$ cat config.mk
export PLATFORM = ihp-sg13g2
export DESIGN_NAME = mmd_divider
export DESIGN_NICKNAME = d
export VERILOG_FILES = /design/src/rtl/mmd_pkg.sv /design/src/rtl/mmd_ratio_clamp.sv /design/src/rtl/mmd_divider.sv
export SDC_FILE = /design/constraint.sdc
export NUM_CORES = 1
export LEC_CHECK = 0
export BUFFER_PORTS_ARGS = -buffer_cell sg13g2_buf_1
export CAP_MARGIN = 10
export CORE_UTILIZATION = 55
export CTS_BUF_LIST = sg13g2_buf_4 sg13g2_buf_8
export CTS_CLUSTER_DIAMETER = 40
export DETAILED_ROUTE_END_ITERATION = 7
export PLACE_DENSITY = 0.83
export RECOVER_POWER = 100
export SYNTH_ARGS = -nofsm -noshare
export SYNTH_HDL_FRONTEND = slang
export SYNTH_HIERARCHICAL = 1
export SYNTH_SLANG_ARGS = --single-unit
$ cat constraint.sdc
create_clock -name clk -period 1.65 [get_ports clk]
set_input_delay 0.2475 -clock clk [delete_from_list [all_inputs] [get_ports clk]]
set_output_delay 0.2475 -clock clk [all_outputs]
set_load 0.005 [all_outputs]
$ cat src/rtl/mmd_pkg.sv
// Shared definitions for the multi-modulus divider: ratio width, legal
// ratio bounds and the FSM state encoding.
package mmd_pkg;

  localparam int RATIO_W       = 4;
  localparam int MIN_RATIO_DEF = 5;
  localparam int MAX_RATIO_DEF = 12;

  typedef enum logic {
    IDLE = 1'b0,
    RUN  = 1'b1
  } state_t;

endpackage

$ cat src/rtl/mmd_ratio_clamp.sv
// Forces a raw DSM ratio into [MIN_RATIO, MAX_RATIO] and flags when it had to.
module mmd_ratio_clamp
  import mmd_pkg::*;
#(
  parameter int MIN_RATIO = MIN_RATIO_DEF,
  parameter int MAX_RATIO = MAX_RATIO_DEF
) (
  input  logic [RATIO_W-1:0] ratio_in,
  output logic [RATIO_W-1:0] ratio_out,
  output logic               out_of_range
);

  // Saturate to the nearest legal bound; legal values pass straight through.
  always_comb begin
    ratio_out    = ratio_in;
    out_of_range = 1'b0;
    if (ratio_in < RATIO_W'(MIN_RATIO)) begin
      ratio_out    = RATIO_W'(MIN_RATIO);
      out_of_range = 1'b1;
    end else if (ratio_in > RATIO_W'(MAX_RATIO)) begin
      ratio_out    = RATIO_W'(MAX_RATIO);
      out_of_range = 1'b1;
    end
  end

endmodule

$ cat src/rtl/mmd_divider.sv
// Multi-modulus clock divider. Each divided period lasts exactly N clk
// cycles; a new N is taken from the DSM in the last cycle of every period,
// so periods follow each other with no gap while enable stays high.
module mmd_divider
  import mmd_pkg::*;
#(
  parameter int MIN_RATIO = MIN_RATIO_DEF,
  parameter int MAX_RATIO = MAX_RATIO_DEF,
  parameter int CNT_W     = 16
) (
  input  logic               clk,
  input  logic               rst_n,
  input  logic               enable,
  input  logic [RATIO_W-1:0] ratio_in,
  output logic               ratio_ack,
  output logic               div_pulse,
  output logic               div_clk,
  output logic [RATIO_W-1:0] cur_ratio,
  output logic               ratio_err,
  output logic [CNT_W-1:0]   period_cnt
);

  state_t             state_reg, state_next;
  logic [RATIO_W-1:0] cnt_reg, cnt_next;
  logic [RATIO_W-1:0] ratio_reg, ratio_next;
  logic               err_reg;
  logic               div_clk_reg, div_clk_next;
  logic               div_pulse_reg, div_pulse_next;
  logic [CNT_W-1:0]   period_cnt_reg;

  logic [RATIO_W-1:0] clamped_ratio;
  logic               clamp_hit;
  logic               last_cycle;
  logic               load;

  mmd_ratio_clamp #(
    .MIN_RATIO (MIN_RATIO),
    .MAX_RATIO (MAX_RATIO)
  ) u_clamp (
    .ratio_in     (ratio_in),
    .ratio_out    (clamped_ratio),
    .out_of_range (clamp_hit)
  );

  // Next-state decode; div_clk/div_pulse are precomputed for the next cycle
  // so they can leave the block straight from flops.
  always_comb begin
    state_next = state_reg;
    cnt_next   = cnt_reg;
    ratio_next = ratio_reg;
    last_cycle = (state_reg == RUN) && (cnt_reg == '0);
    load       = enable && ((state_reg == IDLE) || last_cycle);
    if (load) begin
      state_next = RUN;
      ratio_next = clamped_ratio;
      cnt_next   = clamped_ratio - RATIO_W'(1);
    end else if (last_cycle) begin
      // enable dropped at some point in this period: finish it, then stop
      state_next = IDLE;
    end else if (state_reg == RUN) begin
      cnt_next = cnt_reg - RATIO_W'(1);
    end
    // high while k < ceil(N/2), i.e. while cnt >= floor(N/2)
    div_clk_next   = (state_next == RUN) && (cnt_next >= (ratio_next >> 1));
    div_pulse_next = (state_next == RUN) && (cnt_next == '0);
  end

  // State, counters and registered outputs; reset aborts any period silently.
  always_ff @(posedge clk or negedge rst_n) begin
    if (!rst_n) begin
      state_reg      <= IDLE;
      cnt_reg        <= '0;
      ratio_reg      <= '0;
      err_reg        <= 1'b0;
      div_clk_reg    <= 1'b0;
      div_pulse_reg  <= 1'b0;
      period_cnt_reg <= '0;
    end else begin
      state_reg     <= state_next;
      cnt_reg       <= cnt_next;
      ratio_reg     <= ratio_next;
      div_clk_reg   <= div_clk_next;
      div_pulse_reg <= div_pulse_next;
      if (load && clamp_hit) begin
        err_reg <= 1'b1;
      end
      if (last_cycle) begin
        period_cnt_reg <= period_cnt_reg + CNT_W'(1);
      end
    end
  end

  // The ack is a same-cycle handshake, so it stays combinational; it is
  // gated by rst_n so that nothing is acknowledged while reset is held.
  assign ratio_ack  = load && rst_n;
  assign div_pulse  = div_pulse_reg;
  assign div_clk    = div_clk_reg;
  assign cur_ratio  = ratio_reg;
  assign ratio_err  = err_reg;
  assign period_cnt = period_cnt_reg;

endmodule

======== After elaboration in Yosys (flattened, before gate mapping) ========
Cells that the tools add are included.
word-level totals
  register bits after elaboration ......... 28
  input bits .............................. 7
  output and inout port bits .............. 24
  logic and storage cells ................. 34
operators by class
  add/subtract/negate cells ............... 3
  magnitude comparators ................... 3
  multiplexer cells ....................... 10
  bitwise operators ....................... 1
  reductions and logical operators ........ 9
operators with widths
  cell                                                         count
  2-to-1 mux 4 bit                                             6
  adder 16 x 1 -> 16 bit (second input constant)               1
  zero test 4 bit                                              2
  subtractor 4 x 1 -> 4 bit (second input constant)            2
  logical AND 1 bit                                            6
  greater-or-equal comparator 4 x 3 -> 1 bit                   1
  > comparator 4 bit (second input constant)                   1
  less-than comparator 4 x 3 -> 1 bit (second input constant)  1
  2-to-1 mux 1 bit                                             4
  logical OR 1 bit                                             1
  inverter 1 bit                                               1

======== Longest topological paths before layout ========
Gate-level depths: netlist (run 1).
  depth after elaboration ................. 7
  depth in mapped cells ................... 8
  gate-level depth less buffers ........... 8

======== Cells and area by module ========
Netlist (run 1), hierarchy kept.
modules (own cells, without submodules)
  module           instances  cells each  area an instance (µm²)  sequential area each (µm²)
  mmd_divider      1          131         2434.8                  1371.7
  mmd_ratio_clamp  1          10          92.5                    0.0

======== Worst setup path before layout (run 1) ========
No wires, ideal clock.
  path type ............................... reg-to-reg
  start point ............................. register period_cnt_reg[0], in the netlist period_cnt[0]
  end point ............................... register period_cnt_reg[15], in the netlist period_cnt[15]
  library setup time ...................... 0.122 ns
  data arrival time ....................... 1.233 ns
  data required time ...................... 1.528 ns
  path slack .............................. 0.295 ns
  stages on the path, launching flop included .. 7
  path buffers ............................ 0
  clock period less this slack ............ 1.355 ns
  cells stage by stage .................... dfrbpq_1 -> nor2b_2 -> and4_2 -> nand4_1 -> nor4_2 -> nand3_1 -> xnor2_1
between the ends
  word-level cells in the longest chain between the ends .. 1
ends and longest elaborated chain
  element                   RTL line           RTL
  start: declaration        mmd_divider.sv:29  logic [CNT_W-1:0] period_cnt_reg;
  start signal: assignment  mmd_divider.sv:88  period_cnt_reg <= period_cnt_reg + CNT_W'(1);
  adder 16 x 1 -> 16 bit    mmd_divider.sv:88
Every way passes these cells.
A chain may end at the register's enable or synchronous reset.

======== Worst setup path in the final report (run 1) ========
  start point ............................. register state_reg
  end point ............................... register period_cnt_reg[15], in the netlist period_cnt[15]
between the ends
  word-level cells in the longest chain between the ends .. 1
ends and longest elaborated chain
  element                   RTL line           RTL
  start: declaration        mmd_divider.sv:23  state_t state_reg, state_next;
  start signal: assignment  mmd_divider.sv:79  state_reg <= state_next;
  logical AND 1 bit         mmd_divider.sv:51  last_cycle = (state_reg == RUN) && (cnt_reg == '0);
Every way passes these cells.

==> impl_metrics.json, run 1 <==
{
  "outcome": "finished, final reports clean",
  "wl_per_cell_um": 22.1,
  "worst_pin_slew_ns": 0.309,
  "syn_avg_cell_area_um2": 17.9,
  "nets": 190,
  "p_int_mw": 1.54,
  "synth_common_cells": "dfrbpq_1, o21ai_1, xnor2_1",
  "synth_seq_cells": 28,
  "syn_area_um2": 2530,
  "largest_reg_flops": 16,
  "synth.largest_area_cell": "dfrbpq_1",
  "antenna_left": 0,
  "place_inst": 176,
  "die_x_um": 103,
  "peakVddDrop_uv": 4460,
  "initial_core_util": 0.585,
  "p_clk_frac": 0.118,
  "hold_path.class": "register to register",
  "vias_per_cell": 6.22,
  "cts_tree": "done",
  "worstPathMaxFanout": 7,
  "ys_types": 28,
  "dp_hpwl_um": 3290,
  "worst_slack_ns": 0.206,
  "cts.sinks": 28,
  "via_count": 1126,
  "num_rows": 17,
  "clk_pin_slew_ns": 0.05,
  "antenna_found_initial": 0,
  "synth_flop_cell": "dfrbpq_1",
  "gp_routability_congestion": 0.511,
  "setup.worst_path.start_class": "register",
  "required_ns": 1.72,
  "synth_most_common_cell": "dfrbpq_1",
  "core_area_um2": 4320,
  "yosysWarnings": 4,
  "seq_area_frac_synth": 0.543,
  "combPwrFrac": 0.261,
  "final_cell_area_um2": 2850,
  "rsz0062_at_grt": "no",
  "min_period_over_period": 0.875,
  "ioPinCount": 31,
  "portBuffers": 30,
  "dieHeight_um": 103,
  "dieArea_um2": 10600,
  "place_ws_ns": 0.175,
  "fin_total_pwr_mw": 2.05,
  "cts_root_buf": "buf_4",
  "taps": 0,
  "worst_setup_path_end_kind": "register",
  "placed_area_um2": 2780,
  "cts_made_buffers": 5,
  "drt_iter0_drc": 67,
  "layout_min_cycle_time_ns": 1.44,
  "track_usage": 0.0572,
  "firstDrtPassIters": 4,
  "yosys.area.top_type_share": 0.543,
  "ctsHoldBuffers": 0,
  "fmax_mhz": 693,
  "power.switching_mw": 0.515,
  "clk_latency_ns": 0.19,
  "htree_levels": 2,
  "grt_overflow": 0,
  "drv_fanout": 0,
  "maxSlewViolCount": 0,
  "grt_pass1_wl_um": 6670,
  "switching_share": 0.251,
  "postSynthCellCount": 141,
  "synth_fp_nets": 148,
  "setup_violations": 0,
  "num_antenna_cells": 0,
  "critPathKind": "register to register",
  "final_util": 0.660,
  "finalHoldViolCount": 0,
  "layout.cells.non_filler": 181,
  "p_leak_nw": 103,
  "fin_skew_ns": 0.00695,
  "relSlewSlack": 0.877,
  "cts_resized": 0,
  "setup_tns_ns": 0,
  "syn_to_final_growth_pct": 12.7,
  "cap_violations": 0,
  "grt_max_degree": 9,
  "wirelength_um": 3990,
  "layout-drive-gt1-share": 0.0442,
  "cts.path.max_buffers": 2,
  "grt_pass1_vias": 1099,
  "sequentialPowerShare": 0.621,
  "power_density_nw_per_um2": 721,
  "synthTopCellsByArea": "dfrbpq_1, xnor2_1, o21ai_1, xor2_1, nand3_1",
  "fillers": 220,
  "post-cts-setup-buffer-count": 0,
  "drc": 0,
  "whs_ns": 0.285,
  "crit_arrival_ns": 1.51
}
[final cells by class]
cell class	count	area, um^2	area share
repair buffers	38	276	0.0968
multi-input cells	100	1070	0.377
inverters	10	54.4	0.0191
flip-flops and latches	28	1370	0.482
clock buffers	5	72.6	0.0255
[worst max-delay path, stage by stage, from the launching register on]
cell and delay (ns):
dfrbpq_1 0.25, nor2b_1 0.15, and4_1 0.23, nand4_1 0.20
nor4_2 0.25, nand3_1 0.14, xnor2_1 0.11
[path summary, 6_finish.rpt]
check,depth (start not counted),slack (ns),from,end
setup / recovery,6,0.21,state_reg$_DFF_PN0_,period_cnt[15]$_DFFE_PN0P_
hold / removal,1,0.28,ratio_err$_DFFE_PN0P_,ratio_err$_DFFE_PN0P_
setup reg to reg,6,0.21,state_reg$_DFF_PN0_,period_cnt[15]$_DFFE_PN0P_
hold reg to reg,1,0.28,ratio_err$_DFFE_PN0P_,ratio_err$_DFFE_PN0P_
max in group asynchronous,2,0.99,rst_n,ratio_err$_DFFE_PN0P_
min in group asynchronous,1,0.37,rst_n,period_cnt[1]$_DFFE_PN0P_
[cell usage in the layout (no fill, tap or decap), drive strengths merged]
cell type  netlist  routed
a21o             4       4
a21oi            4       4
a221oi           1       1
a22oi            3       3
and2             3       3
and3             1       1
and4             1       1
buf              3      43
dfrbpq          28      28
inv             10      10
mux2             3       3
nand2           11      11
nand2b           6       6
nand3            9       9
nand4            1       1
nor2             7       7
nor2b            3       3
nor3             5       5
nor4             4       4
o21ai           12      12
or2              1       1
or3              2       2
or4              1       1
xnor2           12      12
xor2             6       6
[per-layer routing]
metal | routed length (um) | vias to the layer above | share of wire | global-route usage
Metal2 | 2070 | 505 | 0.52 | 0.157
Metal1 | - | 587 | - | -
Metal4 | 165 | 2 | 0.041 | 0
Metal5 | 14 | - | 0.0035 | 0
Metal3 | 1740 | 32 | 0.44 | 0.0819
[logic make-up after synthesis]
group	after synthesis	synth area share
AND/OR/NAND/NOR	55	0.206
flip-flops	28	0.543
AO/OA/AOI/OAI	24	0.0962
XOR/XNOR	18	0.103
buffers and inverters	13	0.0302
multiplexers	3	0.0215
[power groups by stage]
stage	clock, mW	combinational (mW)	sequential, mW
floorplan	0	0.366	1.27
global placement	0	0.527	1.28
detailed placement	0	0.536	1.29
CTS	0.250	0.544	1.28
global route	0.272	0.605	1.29
finish	0.242	0.536	1.28
Note: power is estimated with default switching activity, not from simulation.
==> inputs of run 2 (changes only) <==
--- a/config.mk
+++ b/config.mk
@@ -7,11 +7,12 @@
 export LEC_CHECK = 0
 export BUFFER_PORTS_ARGS = -buffer_cell sg13g2_buf_1
 export CAP_MARGIN = 10
-export CORE_UTILIZATION = 55
+export CORE_MARGIN = 35
+export CORE_UTILIZATION = 40
 export CTS_BUF_LIST = sg13g2_buf_4 sg13g2_buf_8
 export CTS_CLUSTER_DIAMETER = 40
 export DETAILED_ROUTE_END_ITERATION = 7
-export PLACE_DENSITY = 0.83
+export PLACE_DENSITY = 0.63
 export RECOVER_POWER = 100
 export SYNTH_ARGS = -nofsm -noshare
 export SYNTH_HDL_FRONTEND = slang
==> run 2 against run 1 <==
Net effect:
- total power is 0.86% higher
- critical path type unchanged
- highest routed layer is now Metal4
- register-to-register slack gained 0.03 ns
- flip-flop and latch count stayed put
==> impl_metrics.json, run 2 (same netlist as run 1, synthesis figures left out) <==
{
  "grt_overflow": 0,
  "core_area_um2": 5990,
  "ctsHoldBuffers": 0,
  "dr_wl_metal4_um": 11,
  "drc": 0,
  "worst_pin_slew_ns": 0.336,
  "gp_routability_congestion": 0.516,
  "fin_skew_ns": 0.00310,
  "drv_fanout": 0,
  "final_cell_mix": "buf_1, dfrbpq_1, o21ai_1, xnor2_1, nand2_1",
  "setup_tns_ns": 0,
  "critPathKind": "register to register",
  "track_usage": 0.0292,
  "routedLengthmetal2_um": 2510,
  "num_antenna_cells": 0,
  "relSlewSlack": 0.866,
  "wl_per_cell_um": 26.3,
  "cts.sinks": 28,
  "syn_to_final_growth_pct": 12.8,
  "rsz0062_at_grt": "no",
  "wirelength_um": 4760,
  "fin_total_pwr_mw": 2.07,
  "drt_iter0_drc": 43,
  "post-cts-setup-buffer-count": 0,
  "cts_resized": 0,
  "layout.cells.non_filler": 181,
  "clk_pin_slew_ns": 0.05,
  "metal3WireLength_um": 2240,
  "top_layer": "Metal4",
  "ioPinCount": 31,
  "switching_share": 0.254,
  "htree_levels": 2,
  "num_rows": 20,
  "cts_tree": "done",
  "dp_hpwl_um": 3950,
  "finalHoldViolCount": 0,
  "seq_area_um2": 1370,
  "cts.path.max_buffers": 2,
  "taps": 0,
  "dieHeight_um": 149,
  "min_period_over_period": 0.860,
  "fmax_mhz": 705,
  "layout_min_cycle_time_ns": 1.42,
  "fillers": 363,
  "worstPathMaxFanout": 7,
  "dieArea_um2": 22300,
  "clk_latency_ns": 0.19,
  "die_x_um": 149,
  "grt_pass1_vias": 1128,
  "nets": 190,
  "required_ns": 1.73,
  "cts_made_buffers": 5,
  "vias_per_cell": 5.99,
  "portBuffers": 30,
  "grt_pass1_wl_um": 7190,
  "multiInputGateArea_um2": 1080,
  "maxSlewViolCount": 0,
  "setup.worst_path.start_class": "register",
  "final_util": 0.476,
  "layout-drive-gt1-share": 0.0497,
  "largest_reg_flops": 16,
  "hold_path.class": "register to register",
  "antenna_left": 0,
  "crit_arrival_ns": 1.50,
  "p_clk_frac": 0.121,
  "grt_max_degree": 9,
  "p_int_mw": 1.54,
  "power_density_nw_per_um2": 727,
  "via_count": 1085,
  "peakVddDrop_uv": 4380,
  "initial_core_util": 0.422,
  "outcome": "finished, final reports clean",
  "mostFrequentLayoutCell": "buf_1",
  "antenna_found_initial": 0,
  "combPwrFrac": 0.265,
  "firstDrtPassIters": 4,
  "setup_violations": 0,
  "worst_setup_path_end_kind": "register",
  "p_leak_nw": 207,
  "place_inst": 176,
  "sequentialPowerShare": 0.614,
  "power.switching_mw": 0.527,
  "cts_root_buf": "buf_4",
  "cap_violations": 0
}
[run 2: changes by cell type in the layout (fill, tap and decap cells not counted)]
cell,before,now
and4_1,1,0
and4_2,0,1
nor2_1,6,7
nor2_2,1,0
nor2b_1,2,1
nor2b_2,1,2
[run 2: worst max-delay path: stages, from the launching register on]
cell      delay (ns)
dfrbpq_1        0.24
nor2_1          0.14
and4_2          0.23
nand2_1         0.10
nor4_1          0.33
nand3_1         0.16
xnor2_1         0.11
[run 2: final cells by class]
type	instances	share of cell area
inverter	10	0.0191
multi-input combinational	100	0.377
timing repair buffer	38	0.0968
sequential	28	0.481
clock buffer	5	0.0255
[run 2: stage by stage]
step	setup WS (ns)	hold slack [ns]	instance area [um^2]
after CTS	0.252	0.288	2850
after detailed placement	0.133	0.275	2780
after global placement	0.206	0.269	2780
after floorplan	0.295	0.268	2530
after global routing	0.0757	0.297	2850
final	0.232	0.286	2850
[run 2: worst paths after layout]
check / from / to / slack, ns / cells after the start
worst min-delay path: ratio_err$_DFFE_PN0P_ / ratio_err$_DFFE_PN0P_ / 0.29 / 1
worst min register to register: ratio_err$_DFFE_PN0P_ / ratio_err$_DFFE_PN0P_ / 0.29 / 1
min in group asynchronous: rst_n / cur_ratio[3]$_DFF_PN0_ / 0.38 / 1
worst max register to register: cnt_reg[1]$_DFF_PN0_ / period_cnt[12]$_DFFE_PN0P_ / 0.23 / 6
worst max-delay path: cnt_reg[1]$_DFF_PN0_ / period_cnt[12]$_DFFE_PN0P_ / 0.23 / 6
max in group asynchronous: rst_n / period_cnt[6]$_DFFE_PN0P_ / 0.97 / 2
[run 2: power groups by stage]
stage          Combinational, mW  Clock (mW)  Sequential (mW)
6_report                   0.549       0.250             1.27
5_1_grt                    0.619       0.276             1.29
4_1_cts                    0.563       0.256             1.28
3_5_place_dp               0.561           0             1.29
3_3_place_gp               0.559           0             1.28
2_1_floorplan              0.366           0             1.27
[run 2: metal layers]
metal	up-vias	GRT usage
Metal1	585	-
Metal5	-	0
Metal3	6	0.0522
Metal4	0	0
Metal2	494	0.0657
